[config.mk]
export PLATFORM = ihp-sg13g2
export DESIGN_NAME = time_set_ctrl_flat
export DESIGN_NICKNAME = d
export VERILOG_FILES = /design/src/rtl/clock_pkg.sv /design/src/rtl/time_set_ctrl_if.sv /design/src/rtl/btn_debounce.sv /design/src/rtl/time_set_ctrl.sv /design/src/flat_wrapper.sv
export SDC_FILE = /design/constraint.sdc
export NUM_CORES = 1
export LEC_CHECK = 0
export ABC_AREA = 1
export BUFFER_PORTS_ARGS = -buffer_cell sg13g2_buf_2
export CORE_ASPECT_RATIO = 0.9
export CORE_UTILIZATION = 45
export DETAILED_ROUTE_END_ITERATION = 8
export GPL_ROUTABILITY_DRIVEN = 0
export PLACE_DENSITY = 0.6
export SLEW_MARGIN = 5
export SYNTH_ARGS = -nofsm -noshare
export SYNTH_HDL_FRONTEND = slang
export SYNTH_SLANG_ARGS = --single-unit
[constraint.sdc]
create_clock -name clock -period 1.6 [get_ports clock]
set_input_delay 0.16 -clock clock [delete_from_list [all_inputs] [get_ports clock]]
set_output_delay 0.16 -clock clock [all_outputs]
set_load 0.02 [all_outputs]
[src/rtl/clock_pkg.sv]
`default_nettype none
// ============================================================================
// Module      : clock_pkg
// Description : Shared encodings for the digital-clock mode/time-set control:
//               mode state encodings, display field selection and digit
//               blink masks, plus small helpers for the mode sequence and the
//               blink mask lookup.
// Revision    : 1.0 - initial release
// ============================================================================
package clock_pkg;

  typedef enum logic [1:0] {
    MODE_RUN      = 2'd0,
    MODE_SET_HOUR = 2'd1,
    MODE_SET_MIN  = 2'd2,
    MODE_SET_SEC  = 2'd3
  } mode_e;

  localparam logic DISP_HHMM = 1'b0;
  localparam logic DISP_MMSS = 1'b1;

  localparam logic [3:0] MASK_LEFT  = 4'b1100;
  localparam logic [3:0] MASK_RIGHT = 4'b0011;
  localparam logic [3:0] MASK_NONE  = 4'b0000;

  // Mode button cycles through the four states in a fixed ring.
  function automatic mode_e next_mode(input mode_e m);
    mode_e r;
    unique case (m)
      MODE_RUN:      r = MODE_SET_HOUR;
      MODE_SET_HOUR: r = MODE_SET_MIN;
      MODE_SET_MIN:  r = MODE_SET_SEC;
      default:       r = MODE_RUN;
    endcase
    return r;
  endfunction

  // Digits being edited blank while the blink phase is high.
  function automatic logic [3:0] blink_mask_for(input mode_e m, input logic phase);
    logic [3:0] r;
    r = MASK_NONE;
    if (phase) begin
      unique case (m)
        MODE_SET_HOUR: r = MASK_LEFT;
        MODE_SET_MIN:  r = MASK_RIGHT;
        MODE_SET_SEC:  r = MASK_RIGHT;
        default:       r = MASK_NONE;
      endcase
    end
    return r;
  endfunction

endpackage
`default_nettype wire

[src/rtl/time_set_ctrl_if.sv]
`default_nettype none
// ============================================================================
// Module      : time_set_ctrl_if
// Description : Bundles the time-set controller's functional signals.
//   Controller inputs : sec_tick (1 Hz pulse), btn_mode, btn_inc (raw buttons)
//   Controller outputs: mode[1:0], sec_en, hour_inc, min_inc, sec_clr,
//                       display_sel, blink_mask[3:0]
//   master : the side that drives ticks/buttons and observes commands
//   slave  : the controller itself
// Revision    : 1.0 - initial release
// ============================================================================
interface time_set_ctrl_if;
  logic       sec_tick;
  logic       btn_mode;
  logic       btn_inc;
  logic [1:0] mode;
  logic       sec_en;
  logic       hour_inc;
  logic       min_inc;
  logic       sec_clr;
  logic       display_sel;
  logic [3:0] blink_mask;

  modport master (
    output sec_tick, btn_mode, btn_inc,
    input  mode, sec_en, hour_inc, min_inc, sec_clr, display_sel, blink_mask
  );

  modport slave (
    input  sec_tick, btn_mode, btn_inc,
    output mode, sec_en, hour_inc, min_inc, sec_clr, display_sel, blink_mask
  );
endinterface
`default_nettype wire

[src/rtl/btn_debounce.sv]
`default_nettype none
// ============================================================================
// Module      : btn_debounce
// Description : Push-button conditioner: 2-flop synchronizer, counter-based
//               debounce and a one-cycle pulse on the debounced rising edge.
//   clk     : system clock
//   rst     : synchronous active-high reset
//   i_btn   : raw asynchronous button level
//   o_level : debounced level
//   o_press : one-cycle pulse, registered, after debounced level rises
// Revision    : 1.0 - initial release
// ============================================================================
module btn_debounce #(
  parameter int DEBOUNCE_CYCLES = 1024
) (
  input  wire logic clk,
  input  wire logic rst,
  input  wire logic i_btn,
  output logic      o_level,
  output logic      o_press
);

  localparam logic [15:0] C_CNT_LAST = 16'(DEBOUNCE_CYCLES - 1);

  logic        r_sync1;
  logic        r_sync2;
  logic        r_level;
  logic        r_level_q;
  logic        r_press;
  logic [15:0] r_cnt;

  logic w_differ;
  logic w_accept;

  assign w_differ = r_sync2 ^ r_level;
  // Levels have disagreed for DEBOUNCE_CYCLES consecutive cycles.
  assign w_accept = w_differ && (r_cnt == C_CNT_LAST);

  always_ff @(posedge clk) begin
    if (rst) begin
      r_sync1   <= 1'b0;
      r_sync2   <= 1'b0;
      r_level   <= 1'b0;
      r_level_q <= 1'b0;
      r_press   <= 1'b0;
      r_cnt     <= '0;
    end else begin
      r_sync1   <= i_btn;
      r_sync2   <= r_sync1;
      if (!w_differ) begin
        r_cnt <= '0;
      end else if (w_accept) begin
        r_level <= r_sync2;
        r_cnt   <= '0;
      end else begin
        r_cnt <= r_cnt + 16'd1;
      end
      r_level_q <= r_level;
      r_press   <= r_level & ~r_level_q;
    end
  end

  assign o_level = r_level;
  assign o_press = r_press;

endmodule
`default_nettype wire

[src/rtl/time_set_ctrl.sv]
`default_nettype none
// ============================================================================
// Module      : time_set_ctrl
// Description : Mode and time-setting controller for the digital clock.
//               Passes the 1 Hz tick through in RUN, pauses it while setting,
//               converts mode/inc buttons into one-cycle datapath commands
//               (with auto-repeat on a held inc button) and drives the
//               display field select and digit blink mask.
//   clock : system clock, rising edge
//   reset : synchronous active-high reset
//   bus   : slave side of time_set_ctrl_if (tick, buttons in; mode,
//           command pulses, display_sel, blink_mask out; all registered)
// Revision    : 1.0 - initial release
// ============================================================================
module time_set_ctrl
  import clock_pkg::*;
#(
  parameter int DEBOUNCE_CYCLES = 1024,
  parameter int REPEAT_CYCLES   = 32768
) (
  input  wire logic       clock,
  input  wire logic       reset,
  time_set_ctrl_if.slave  bus
);

  localparam logic [19:0] C_REP_LAST = 20'(REPEAT_CYCLES - 1);

  // Button conditioning
  logic w_mode_level;
  logic w_mode_press;
  logic w_inc_level;
  logic w_inc_press;

  btn_debounce #(.DEBOUNCE_CYCLES(DEBOUNCE_CYCLES)) u_deb_mode (
    .clk     (clock),
    .rst     (reset),
    .i_btn   (bus.btn_mode),
    .o_level (w_mode_level),
    .o_press (w_mode_press)
  );

  btn_debounce #(.DEBOUNCE_CYCLES(DEBOUNCE_CYCLES)) u_deb_inc (
    .clk     (clock),
    .rst     (reset),
    .i_btn   (bus.btn_inc),
    .o_level (w_inc_level),
    .o_press (w_inc_press)
  );

  // Registers
  mode_e       r_state;
  logic        r_phase;
  logic        r_rep_active;
  logic [19:0] r_rep_cnt;
  logic        r_sec_en;
  logic        r_hour_inc;
  logic        r_min_inc;
  logic        r_sec_clr;
  logic        r_disp_sel;
  logic [3:0]  r_mask;

  // Next-state / next-output values
  mode_e      w_state_next;
  logic       w_phase_next;
  logic       w_in_set;
  logic       w_rep_fire;
  logic       w_inc_evt;
  logic       w_sec_en_d;
  logic       w_hour_inc_d;
  logic       w_min_inc_d;
  logic       w_sec_clr_d;
  logic       w_disp_sel_d;
  logic [3:0] w_mask_d;

  assign w_in_set   = (r_state != MODE_RUN);
  // The mode button is unused beyond its press pulse.
  logic w_unused;
  assign w_unused   = w_mode_level;

  assign w_rep_fire = r_rep_active && w_inc_level && w_in_set &&
                      (r_rep_cnt == C_REP_LAST);

  // A mode press in the same cycle swallows any inc event.
  assign w_inc_evt  = w_in_set && !w_mode_press && (w_inc_press || w_rep_fire);

  // FSM state register
  always_ff @(posedge clock) begin
    if (reset) begin
      r_state <= MODE_RUN;
    end else begin
      r_state <= w_state_next;
    end
  end

  // FSM next state and next registered outputs
  always_comb begin
    w_state_next = r_state;
    w_phase_next = r_phase;
    w_sec_en_d   = 1'b0;
    w_hour_inc_d = 1'b0;
    w_min_inc_d  = 1'b0;
    w_sec_clr_d  = 1'b0;

    if (w_mode_press) begin
      w_state_next = next_mode(r_state);
    end

    // Tick gating uses the current state: a tick on RUN->SET_HOUR still
    // counts, a tick on SET_SEC->RUN is dropped.
    w_sec_en_d = (r_state == MODE_RUN) && bus.sec_tick;

    unique case (r_state)
      MODE_SET_HOUR: w_hour_inc_d = w_inc_evt;
      MODE_SET_MIN:  w_min_inc_d  = w_inc_evt;
      MODE_SET_SEC:  w_sec_clr_d  = w_inc_evt;
      default: ;
    endcase

    if (w_state_next == MODE_RUN) begin
      w_phase_next = 1'b0;
    end else if (w_in_set && bus.sec_tick) begin
      w_phase_next = ~r_phase;
    end

    // Display outputs follow the state/phase they will be registered with.
    w_mask_d     = blink_mask_for(w_state_next, w_phase_next);
    w_disp_sel_d = (w_state_next == MODE_SET_SEC) ? DISP_MMSS : DISP_HHMM;
  end

  // Auto-repeat counter: armed by an inc press in a SET state, fires every
  // REPEAT_CYCLES while the debounced inc level stays high.
  always_ff @(posedge clock) begin
    if (reset) begin
      r_rep_active <= 1'b0;
      r_rep_cnt    <= '0;
    end else if (!w_in_set || w_mode_press || !w_inc_level) begin
      r_rep_active <= 1'b0;
      r_rep_cnt    <= '0;
    end else if (w_inc_press) begin
      r_rep_active <= 1'b1;
      r_rep_cnt    <= '0;
    end else if (r_rep_active) begin
      if (r_rep_cnt == C_REP_LAST) begin
        r_rep_cnt <= '0;
      end else begin
        r_rep_cnt <= r_rep_cnt + 20'd1;
      end
    end
  end

  // Output registers
  always_ff @(posedge clock) begin
    if (reset) begin
      r_phase    <= 1'b0;
      r_sec_en   <= 1'b0;
      r_hour_inc <= 1'b0;
      r_min_inc  <= 1'b0;
      r_sec_clr  <= 1'b0;
      r_disp_sel <= DISP_HHMM;
      r_mask     <= MASK_NONE;
    end else begin
      r_phase    <= w_phase_next;
      r_sec_en   <= w_sec_en_d;
      r_hour_inc <= w_hour_inc_d;
      r_min_inc  <= w_min_inc_d;
      r_sec_clr  <= w_sec_clr_d;
      r_disp_sel <= w_disp_sel_d;
      r_mask     <= w_mask_d;
    end
  end

  assign bus.mode        = r_state;
  assign bus.sec_en      = r_sec_en;
  assign bus.hour_inc    = r_hour_inc;
  assign bus.min_inc     = r_min_inc;
  assign bus.sec_clr     = r_sec_clr;
  assign bus.display_sel = r_disp_sel;
  assign bus.blink_mask  = r_mask;

endmodule
`default_nettype wire

[src/flat_wrapper.sv]
// flat-port wrapper written by rule: the top's interface ports become plain ports
module time_set_ctrl_flat import clock_pkg::*;
#(
  parameter int DEBOUNCE_CYCLES = 1024,
  parameter int REPEAT_CYCLES   = 32768
)
  (clock, reset, bus_sec_tick, bus_btn_mode, bus_btn_inc, bus_mode, bus_sec_en, bus_hour_inc, bus_min_inc, bus_sec_clr, bus_display_sel, bus_blink_mask);
  time_set_ctrl_if bus_i ();
  input  wire logic clock;
  input  wire logic reset;
  input wire logic [$bits(bus_i.sec_tick)-1:0] bus_sec_tick;
  input wire logic [$bits(bus_i.btn_mode)-1:0] bus_btn_mode;
  input wire logic [$bits(bus_i.btn_inc)-1:0] bus_btn_inc;
  output wire logic [$bits(bus_i.mode)-1:0] bus_mode;
  output wire logic [$bits(bus_i.sec_en)-1:0] bus_sec_en;
  output wire logic [$bits(bus_i.hour_inc)-1:0] bus_hour_inc;
  output wire logic [$bits(bus_i.min_inc)-1:0] bus_min_inc;
  output wire logic [$bits(bus_i.sec_clr)-1:0] bus_sec_clr;
  output wire logic [$bits(bus_i.display_sel)-1:0] bus_display_sel;
  output wire logic [$bits(bus_i.blink_mask)-1:0] bus_blink_mask;
  assign bus_i.sec_tick = bus_sec_tick;
  assign bus_i.btn_mode = bus_btn_mode;
  assign bus_i.btn_inc = bus_btn_inc;
  assign bus_mode = bus_i.mode;
  assign bus_sec_en = bus_i.sec_en;
  assign bus_hour_inc = bus_i.hour_inc;
  assign bus_min_inc = bus_i.min_inc;
  assign bus_sec_clr = bus_i.sec_clr;
  assign bus_display_sel = bus_i.display_sel;
  assign bus_blink_mask = bus_i.blink_mask;
  time_set_ctrl #(.DEBOUNCE_CYCLES(DEBOUNCE_CYCLES), .REPEAT_CYCLES(REPEAT_CYCLES)) u_core (.clock(clock), .reset(reset), .bus(bus_i));
endmodule
==> results of run 1 <==
## synth_stat cells, drive strengths merged
master,instances
dfrbpq,73
nor2,71
inv,61
nor3,58
nand2,28
nand3,13
a21oi,11
nor2b,11
buf,7
nand4,7
nor4,5
o21ai,4
xor2,4
nand2b,3
a22oi,1
and2,1
nand3b,1
tiehi,1
## layout make-up
cell class	count	area (um2)	share of cell area
clock buffers	17	391.9	0.05426
clock inverters	7	38.10	0.005275
inverters	61	335.7	0.04647
multi-input cells	218	1945	0.2693
flip-flops and latches	73	3576	0.4951
tie cells	73	529.8	0.07335
repair buffers	43	406.4	0.05627
## state kept, by name, summed over array words and instances (netlist names), 2 cells and up
register and flops:
u_core.u_deb_inc.r_cnt 16, u_core.u_deb_mode.r_cnt 16, u_core.r_rep_cnt 20, u_core.bus.mode 2, u_core.bus.blink_mask 2
## cell families after synthesis
group | Yosys count | synth area share
AOI/OAI and AO/OA | 16 | 0.02472
buffers and inverters | 68 | 0.07051
xor gates and xnor gates | 4 | 0.009768
and+or+nand+nor | 198 | 0.2921
other | 1 | 0.001221
DFF | 73 | 0.6017
## critical path: cells and delay by family, from the launching register on
family | cells | cell delay [ns]
AND/OR/NAND/NOR | 9 | 0.94
buffers and inverters | 2 | 0.23
flip-flops | 1 | 0.20
## routing by layer
metal,part of all wire,GRT usage
Metal5,0,0
Metal4,0.0048,0
Metal3,0.44,0.08438
Metal2,0.56,0.1147
## report_power, final
group / internal (W) / switching, W
registers: 0.00248 / 0.00000181
clock network: 0.000765 / 0.000473
logic: 0.0000177 / 0.0000332
total: 0.00326 / 0.000508
## timing repair
item                       4_1_cts  5_1_grt
hold endpoints to repair         3        1
setup buffers                    0       13
gates resized for setup          0        3
hold buffers                     5        1
setup endpoints to repair        0       22
## worst paths after layout
kind | startpoint | end | slack [ns] | depth (start not counted)
worst max-delay path | u_core.u_deb_inc.r_cnt[0]$_SDFF_PP0_ | u_core.u_deb_inc.r_cnt[15]$_SDFF_PP0_ | 0.1 | 11
worst min-delay path | u_core.u_deb_inc.r_level_q$_SDFF_PP0_ | u_core.u_deb_inc.o_press$_SDFF_PP0_ | 0.24 | 1
worst max register to register | u_core.u_deb_inc.r_cnt[0]$_SDFF_PP0_ | u_core.u_deb_inc.r_cnt[15]$_SDFF_PP0_ | 0.1 | 11
worst min register to register | u_core.u_deb_inc.r_level_q$_SDFF_PP0_ | u_core.u_deb_inc.o_press$_SDFF_PP0_ | 0.24 | 1
## stage by stage
stage | total power, W | setup WS, ns | util
4_1_cts | 0.003799 | 0.03658 | 0.5566
3_5_place_dp | 0.002541 | 0.05109 | 0.5165
2_1_floorplan | 0.002533 | 0.2979 | -
3_3_place_gp | 0.002540 | 0.1116 | 0.5165
5_1_grt | 0.003886 | -0.04270 | 0.5664
6_report | 0.003766 | 0.09546 | 0.5664
==> metrics.cfg, run 1 <==
[layout]
fin_nets = 492
final_cell_mix = 73 x dfrbpq_1, 73 x tiehi, 68 x nor2_1, 66 x inv_1, 52 x nor3_1
drive_gt1_frac = 0.1179
nFillCells = 727
area_growth_pct = 21.52
antenna_cells = 0
instances_no_fill = 492
design_area_um2 = 7223

[detailed_routing]
drcViolationCount = 0
vias = 2356
first_iter_violations = 119
finalWirelength_um = 7365
dr.pass1.iters = 4
wl_metal2_um = 4124
ant_nets = 0
metal4_length_um = 35
wl_metal3_um = 3205
wl_per_cell_um = 14.97
viasPerCell = 4.789

[grt]
gr-total-overflow = 0
track_usage = 0.04915
grt_max_degree = 17
antenna_found_initial = 0
grt_pass1_vias = 2411
grt_first_pass_wirelength_um = 12870

[clocking]
clk_pin_slew_ns = 0.03
cts_buffer_depth = 2
htree_num_levels = 4
cts_buffers = 17
cts.sinks = 73
cts_tree = built
cts-root-buf = buf_4
clock_latency_ns = 0.33

[power_and_ir_drop]
peakVddDrop_mv = 8.661
leakagePower_nw = 368.4
powerDensity_nw_per_um2 = 521.4

[logic_synthesis]
syn_inst = 360
synth_area_leader_cell = dfrbpq_1
ys_ff_latch = 73
synth_top_area_share = 0.6017
synthesis.area_um2 = 5944
synth_area_per_cell_um2 = 16.51
yosysUniqueCellTypes = 26
yosys_warnings = 1
ys_top_cells_by_area = dfrbpq_1 60%, nor2_1 8.3%, nor3_1 7.9%, inv_1 5.5%, nand2_1 2.8%
ys_seq_area_frac = 0.6017

[die]
die_w_um = 156.1
dieArea_um2 = 22490
num_tap_cells = 0
fp.dieH_um = 144.0
fp.coreArea_um2 = 12750
io_pins = 16
initial_core_util = 0.4661
std_cell_rows = 28

[timing]
period_needed_ns = 1.505
period_share = 0.9403
fmax_mhz = 664.7
worst_slew_pin_slew_ns = 0.2586
drv_slew = 0
final_hold_viol_count = 0
finalSetupTns_ns = 0
hold_ws_ns = 0.2363
finalSetupViolations = 0
drv_fanout = 1
fin_skew_ns = 0.002987
max_slew_margin = 0.8969

[critical_path]
crit_chain = nand2_2 -> nor3_2 -> nand4_1 -> buf_2 -> nor3_2 -> nand4_1 -> buf_2 -> nor3_2 -> nand2_2 -> nand2b_2 -> nor2b_2
slowest_stage = dfrbpq_1
crit_top_cell = nor3_2
cp-start-kind = flop
critPathArrivalTime_ns = 1.71
critPathMaxFanout = 4
slowest_delay_ns = 0.20
cp.required_ns = 1.81
end_kind = flop
crit_type = flop to flop

[run_status]
status = finished with violations
violations = fanout limit

[placed_design]
dpl_cell_area_um2 = 6586
port_buffers = 15
hpwl_um = 5392
placedCellCount = 449

[flow_run]
maxCapViolCount = 0

[worst_hold_path]
holdCritPathClass = flop to flop

No activity file was read; power rests on OpenSTA's default activity.
==> inputs of run 2 (changes only) <==
Settings changed: CELL_PAD_IN_SITES_DETAIL_PLACEMENT set to 0, CELL_PAD_IN_SITES_GLOBAL_PLACEMENT set to 1, PLACE_DENSITY 0.6 to 0.72, SYNTH_HIERARCHICAL set to 1.
==> run 2 against run 1 <==
  * The flow still finishes with violations (fanout limit)
  * Final cell count increased by 0.41%
  * Synthesized cell count increased by 0.28%
  * Wire length increased by 6.5%
  * Utilization increased by 0.16 points
  * Sequential power about the same
  * Design area increased by 0.68%
  * Critical path type unchanged
  * Highest routed layer unchanged
==> metrics.cfg, run 2 <==
[placed_design]
dp_slack_ns = 0.08129  ; +0.03020 ns
port_buffers = 15  ; unchanged
hpwl_um = 5770  ; +7.0%

[timing]
final_hold_viol_count = 0  ; unchanged
fmax_mhz = 670.0  ; +0.80%
drv_slew = 0  ; unchanged
fin_ws_ns = 0.1074  ; +0.01197 ns
fin_skew_ns = 0.003679  ; +0.0006915 ns
period_share = 0.9329  ; -0.007479
finalSetupViolations = 0  ; unchanged
worst_slew_pin_slew_ns = 0.2713  ; +0.01271 ns
drv_fanout = 1  ; unchanged
hold_ws_ns = 0.05353  ; -0.1828 ns
period_needed_ns = 1.493  ; -0.01197 ns
max_slew_margin = 0.8918  ; -0.005070

[power_and_ir_drop]
total_power_w = 0.003767  ; about the same
powerDensity_nw_per_um2 = 518.1  ; -0.64%
peakVddDrop_mv = 7.573  ; -13%
leakagePower_nw = 372.5  ; +1.1%

[clocking]
cts_tree = built
htree_num_levels = 4  ; unchanged
cts.sinks = 73  ; unchanged
cts_buffer_depth = 2  ; unchanged
cts-root-buf = buf_4
clock_latency_ns = 0.33  ; about the same
clk_pin_slew_ns = 0.03  ; about the same
cts_buffers = 17  ; unchanged

[die]
std_cell_rows = 28  ; unchanged
dieArea_um2 = 22600  ; +0.47%
fp.dieH_um = 144.4  ; +0.23%
io_pins = 16  ; unchanged
initial_core_util = 0.4671  ; +0.0009847
die_w_um = 156.5  ; +0.24%
fp.coreArea_um2 = 12800  ; +0.40%
num_tap_cells = 0  ; unchanged

[critical_path]
r2r_cells = 10  ; -1
crit_cells = 10  ; -1
crit_family = simple AND/OR/NAND/NOR gates
r2r_slack_ns = 0.11  ; about the same
crit_chain = nand2_2 -> nor3_2 -> nand4_1 -> nor3_2 -> buf_2 -> nand4_1 -> nor3_2 -> nand2_2 -> nand2b_2 -> nor2b_2
r2r-end = u_core/u_deb_mode/r_cnt[15]$_SDFF_PP0_
crit_type = flop to flop
rr_startpoint = u_core/u_deb_mode/r_cnt[0]$_SDFF_PP0_
crit_top_cell = nor3_2
end_kind = flop
cp-start-kind = flop
slowest_stage = dfrbpq_1
cp.required_ns = 1.81  ; about the same
critPathMaxFanout = 4  ; unchanged
critPathArrivalTime_ns = 1.70  ; about the same
path_buf_inv = 1  ; -1
slowest_delay_ns = 0.20  ; about the same

[layout]
antenna_cells = 0  ; unchanged
largest_register_ffs = 20  ; unchanged
largest-register = u_core/r_rep_cnt
area_growth_pct = 21.60  ; about the same
drive_gt1_frac = 0.1215  ; +0.003571
largestRegisters = u_core/r_rep_cnt (20), u_core/u_deb_inc/r_cnt (16), u_core/u_deb_mode/r_cnt (16)
fin_nets = 494  ; +0.41%
fin_util = 0.5680  ; +0.001579
final_cell_mix = 73 x dfrbpq_1, 73 x tiehi, 67 x inv_1, 60 x nor2_1, 40 x nor3_1

[detailed_routing]
viasPerCell = 4.957  ; +3.5%
first_iter_violations = 104  ; -13%
dr.pass1.iters = 4  ; unchanged
vias = 2449  ; +3.9%
finalWirelength_um = 7842  ; +6.5%
drcViolationCount = 0  ; unchanged
wl_per_cell_um = 15.87  ; +6.0%
ant_nets = 0  ; unchanged

[worst_hold_path]
whs_endpoint = u_core/r_rep_active$_SDFFE_PP0P_
holdCritPathClass = input port to flop
holdCritStartpoint = reset
hold_depth = 4  ; +3

[logic_synthesis]
synthesis.area_um2 = 5980  ; +0.61%
ys_top_cells_by_area = dfrbpq_1 60%, nor2_1 7.3%, nor3_1 6.1%, inv_1 5.6%, nand2_1 3.2%
synth_area_per_cell_um2 = 16.57  ; +0.33%
syn_inst = 361  ; +0.28%
ys_seq_area_frac = 0.5980  ; -0.003655
ys_top_cells_by_count = 73 x dfrbpq_1, 61 x inv_1, 60 x nor2_1, 40 x nor3_1, 26 x nand2_1
synth_area_leader_cell = dfrbpq_1
yosysUniqueCellTypes = 23  ; -12%
ys_ff_latch = 73  ; unchanged
synth_top_area_share = 0.5980  ; -0.003655
synth_most_common_cell = dfrbpq_1
yosys_warnings = 6  ; +5
synth_ff_type = dfrbpq_1

[grt]
track_usage = 0.05241  ; +0.003263
grt_max_degree = 17  ; unchanged
grt_pass1_vias = 2528  ; +4.9%
antenna_found_initial = 0  ; unchanged
gr-total-overflow = 0  ; unchanged
grt_first_pass_wirelength_um = 13730  ; +6.7%

[run_status]
status = finished with violations
violations = fanout limit

[flow_run]
maxCapViolCount = 0  ; unchanged

[run 2: cell type report]
cell class,count,area (um2)
Tie cell,73,529.8
Clock buffer,17,391.9
Timing Repair Buffer,45,395.5
Multi-Input combinational cell,218,2007
Clock inverter,7,38.10
Sequential cell,73,3576
Fill cell,698,5530
Inverter,61,333.9
[run 2: what timing repair did]
| action | in CTS | in global routing |
|---|---|---|
| hold buffers | 3 | 0 |
| hold endpoints to repair | 3 | 0 |
| setup buffers | 0 | 12 |
| gates resized for setup | 0 | 5 |
| setup endpoints to repair | 0 | 20 |
[run 2: routing by layer]
metal	global-route usage	vias up	wire length, um
Metal1	-	1406	-
Metal3	0.08883	16	3461
Metal4	0	0	46
Metal2	0.1238	1027	4334
Metal5	0	-	0
[run 2: worst reg2reg max path: cells and delay by family, from the launching register on]
| family | cells | stage delay (ns) |
|---|---|---|
| buf+inv | 1 | 0.10 |
| simple gates | 9 | 1.07 |
| flops | 1 | 0.20 |
[run 2: kinds of logic after synthesis]
logic type,share of synthesized area
other cells,0.003641
compound gates,0.03701
simple gates,0.2882
xor+xnor,0.009709
buf+inv,0.06341
flops,0.5980
[run 2: how the worst max path moves through the flow]
| stage | start | to | slack (ns) |
|---|---|---|---|
| 3_3_place_gp | u_core/u_deb_mode/r_cnt[0]$_SDFF_PP0_ | u_core/u_deb_mode/r_cnt[5]$_SDFF_PP0_ | 0.13 |
| 4_1_cts | u_core/u_deb_mode/r_cnt[0]$_SDFF_PP0_ | u_core/u_deb_mode/r_cnt[2]$_SDFF_PP0_ | 0.07 |
| 2_1_floorplan | u_core/u_deb_inc/r_cnt[0]$_SDFF_PP0_ | u_core/u_deb_inc/r_cnt[15]$_SDFF_PP0_ | 0.24 |
| 6_report | u_core/u_deb_mode/r_cnt[0]$_SDFF_PP0_ | u_core/u_deb_mode/r_cnt[15]$_SDFF_PP0_ | 0.11 |
| 3_5_place_dp | u_core/u_deb_mode/r_cnt[0]$_SDFF_PP0_ | u_core/u_deb_mode/r_cnt[2]$_SDFF_PP0_ | 0.08 |
| 5_1_grt | u_core/u_deb_mode/r_cnt[0]$_SDFF_PP0_ | u_core/u_deb_mode/r_cnt[15]$_SDFF_PP0_ | -0.03 |
[run 2: stage by stage]
stage / instances / area (um2) / TNS [ns]
2_1_floorplan: 431 / 6488 / 0
3_3_place_gp: 455 / 6688 / 0
3_5_place_dp: 455 / 6688 / 0
4_1_cts: 482 / 7167 / 0
5_1_grt: 494 / 7272 / -0.1041
6_report: 494 / 7272 / 0
[run 2: power breakdown]
group / internal (W) / switching, W
logic: 0.0000149 / 0.0000343
registers: 0.00247 / 0.00000197
clock network: 0.000765 / 0.000476
==> inputs of run 3 (changes only) <==
Settings changed: PLACE_DENSITY 0.72 to unset, PLACE_DENSITY_LB_ADDON set to 0.2, SETUP_SLACK_MARGIN set to 0.5.
==> run 3 against run 2 <==
  * Clock power is 9% higher
  * Global-route usage is 1.1 points higher
  * Count of clock-buffer cells in the layout rose by 8
  * Clock skew rose by 0.0014 ns
  * The flow still finishes with violations (fanout limit)
  * Combinational power up 25%
  * Design area grew 16%
  * Sequential power is essentially flat
  * Worst hold slack worse by 0.038 ns
  * Sequential cell count is the same
  * Wire length rose by 31%
  * Critical path type unchanged
  * First-iteration DRC count grew 130%
  * Power is 3.3% higher
==> metrics.cfg, run 3 (synthesis gave the netlist of run 2 again) <==
[clocking]
cts_tree = built
cts-root-buf = buf_4
clock_latency_ns = 0.34  ; about the same
cts_buffers = 17  ; unchanged
cts_buffer_depth = 2  ; unchanged
clk_pin_slew_ns = 0.03  ; about the same
htree_num_levels = 4  ; unchanged
cts.sinks = 73  ; unchanged

[critical_path]
cp-start-kind = flop
r2r_slack_ns = 0.21  ; +0.11 ns
r2r_cells = 14  ; +4
critPathArrivalTime_ns = 1.59  ; -0.11 ns
crit_type = flop to flop
rr_startpoint = u_core/r_rep_active$_SDFFE_PP0P_
cp.required_ns = 1.81  ; about the same
r2r-end = u_core/r_rep_cnt[4]$_SDFFE_PP0P_
end_kind = flop
critPathMaxFanout = 4  ; unchanged

[die]
dieArea_um2 = 22600  ; unchanged
num_tap_cells = 0  ; unchanged
initial_core_util = 0.4671  ; unchanged
die_w_um = 156.5  ; unchanged
fp.dieH_um = 144.4  ; unchanged
std_cell_rows = 28  ; unchanged
fp.coreArea_um2 = 12800  ; unchanged
io_pins = 16  ; unchanged

[detailed_routing]
ant_nets = 0  ; unchanged
drcViolationCount = 0  ; unchanged
dr.pass1.iters = 4  ; unchanged
finalWirelength_um = 10310  ; +31%
wl_per_cell_um = 17.59  ; +11%
first_iter_violations = 241  ; +130%
viasPerCell = 4.940  ; -0.35%
vias = 2895  ; +18%

[timing]
period_needed_ns = 1.386  ; -0.1070 ns
fmax_mhz = 721.7  ; +7.7%
final_hold_viol_count = 0  ; unchanged
drv_fanout = 1  ; unchanged
max_slew_margin = 0.8949  ; +0.003106
grt_setup_unrepaired = yes
finalSetupViolations = 0  ; unchanged
finalSetupTns_ns = 0  ; unchanged
drv_slew = 0  ; unchanged
worst_slew_pin_slew_ns = 0.2635  ; -0.007787 ns
fin_skew_ns = 0.005034  ; +0.001356 ns
period_share = 0.8660  ; -0.06686

[grt]
grt_max_degree = 17  ; unchanged
grt_pass1_vias = 2788  ; +10%
track_usage = 0.06338  ; +0.01097
gr-total-overflow = 0  ; unchanged
grt_first_pass_wirelength_um = 16420  ; +20%
antenna_found_initial = 0  ; unchanged

[layout]
drive_gt1_frac = 0.2577  ; +0.1362
antenna_cells = 0  ; unchanged
final_cell_mix = 95 x buf_1, 73 x tiehi, 60 x dfrbpq_1, 57 x inv_1, 52 x nor2_1
largestRegisters = u_core/r_rep_cnt (20), u_core/u_deb_inc/r_cnt (16), u_core/u_deb_mode/r_cnt (16)
largest_register_ffs = 20  ; unchanged
largest-register = u_core/r_rep_cnt
fin_nets = 578  ; +17%
nFillCells = 663  ; -5.0%
area_growth_pct = 41.14
layout_commonest_cell = buf_1

[worst_hold_path]
holdCritStartpoint = reset
holdCritPathClass = input port to flop
whs_endpoint = u_core/u_deb_mode/r_sync2$_SDFF_PP0_
hold_depth = 2  ; -2

[placed_design]
hpwl_um = 5815  ; +0.79%
port_buffers = 15  ; unchanged

[run_status]
violations = fanout limit
status = finished with violations

[power_and_ir_drop]
peakVddDrop_mv = 6.559  ; -13%
leakagePower_nw = 310.2  ; -17%
total_power_w = 0.003890  ; +3.3%
powerDensity_nw_per_um2 = 460.9  ; -11%

[flow_run]
maxCapViolCount = 0  ; unchanged

run 3: cell types whose count changed in the layout (fill, tap and decap cells not counted), sizes merged:
| cell | delta |
|---|---|
| buf | +90 |
| dlygate4sd3 | +2 |
run 3: repair_timing:
action | 4_1_cts | 5_1_grt
setup endpoints to repair | 57 | 56
pin swaps | 26 | 34
setup buffers | 78 | 21
resized for setup | 46 | 48
hold buffers | 5 | 0
hold endpoints to repair | 3 | 0
run 3: layout make-up:
cell class,count,area [um2],area share
Sequential cell,73,3600,0.4265
Multi-Input combinational cell,218,2317,0.2745
Timing Repair Buffer,129,1132,0.1341
Tie cell,73,529.8,0.06277
Clock buffer,25,450.0,0.05331
Inverter,61,373.8,0.04428
Clock inverter,7,38.10,0.004514
run 3: worst max-delay path, cell delays in order (launching register included):
cell      delay, ns
dfrbpq_2       0.20
nand3_1        0.12
buf_1          0.10
buf_1          0.07
buf_1          0.06
buf_1          0.07
buf_1          0.06
buf_1          0.07
buf_1          0.07
buf_1          0.06
buf_1          0.06
buf_2          0.09
nor2_2         0.08
nor2_2         0.05
nor3_2         0.09
run 3: layer usage:
layer   up-vias  global-route usage  routed length, um
Metal1     1588                   -                  -
Metal2     1247              0.1692               6167
Metal3       60             0.09149               3868
Metal4        0           0.0003912                270
Metal5        -                   0                  0
run 3: power breakdown:
| group | internal, W | switching [W] |
|---|---|---|
| sequential | 0.00248 | 0.00000186 |
| clock | 0.000823 | 0.000529 |
| combinational | 0.0000217 | 0.0000396 |
run 3: worst max-delay path by stage:
stage	slack [ns]	end	start	cells after the start
global route	0.08	u_core/u_deb_inc/r_cnt[12]$_SDFF_PP0_	u_core/u_deb_inc/r_cnt[0]$_SDFF_PP0_	13
floorplan	0.24	u_core/u_deb_inc/r_cnt[15]$_SDFF_PP0_	u_core/u_deb_inc/r_cnt[1]$_SDFF_PP0_	9
finish	0.21	u_core/r_rep_cnt[4]$_SDFFE_PP0P_	u_core/r_rep_active$_SDFFE_PP0P_	14
CTS	0.20	u_core/u_deb_mode/r_cnt[15]$_SDFF_PP0_	u_core/u_deb_mode/r_cnt[1]$_SDFF_PP0_	9
detailed placement	0.05	u_core/u_deb_inc/r_cnt[2]$_SDFF_PP0_	u_core/u_deb_inc/r_cnt[1]$_SDFF_PP0_	10
global placement	0.10	u_core/u_deb_mode/r_cnt[12]$_SDFF_PP0_	u_core/u_deb_mode/r_cnt[1]$_SDFF_PP0_	11
run 3: per-stage QoR:
step           worst slack (ns)  hold slack [ns]  cells  cell area [um2]  utilization
2_1_floorplan            0.2434           0.2128    431             6512            -
3_3_place_gp             0.1008           0.2271    450             6675       0.5214
3_5_place_dp            0.05107           0.2295    450             6675       0.5214
4_1_cts                  0.1958          0.01073    565             8063       0.6298
5_1_grt                 0.08183         0.003928    586             8441       0.6593
6_report                 0.2144          0.01591    586             8441       0.6593
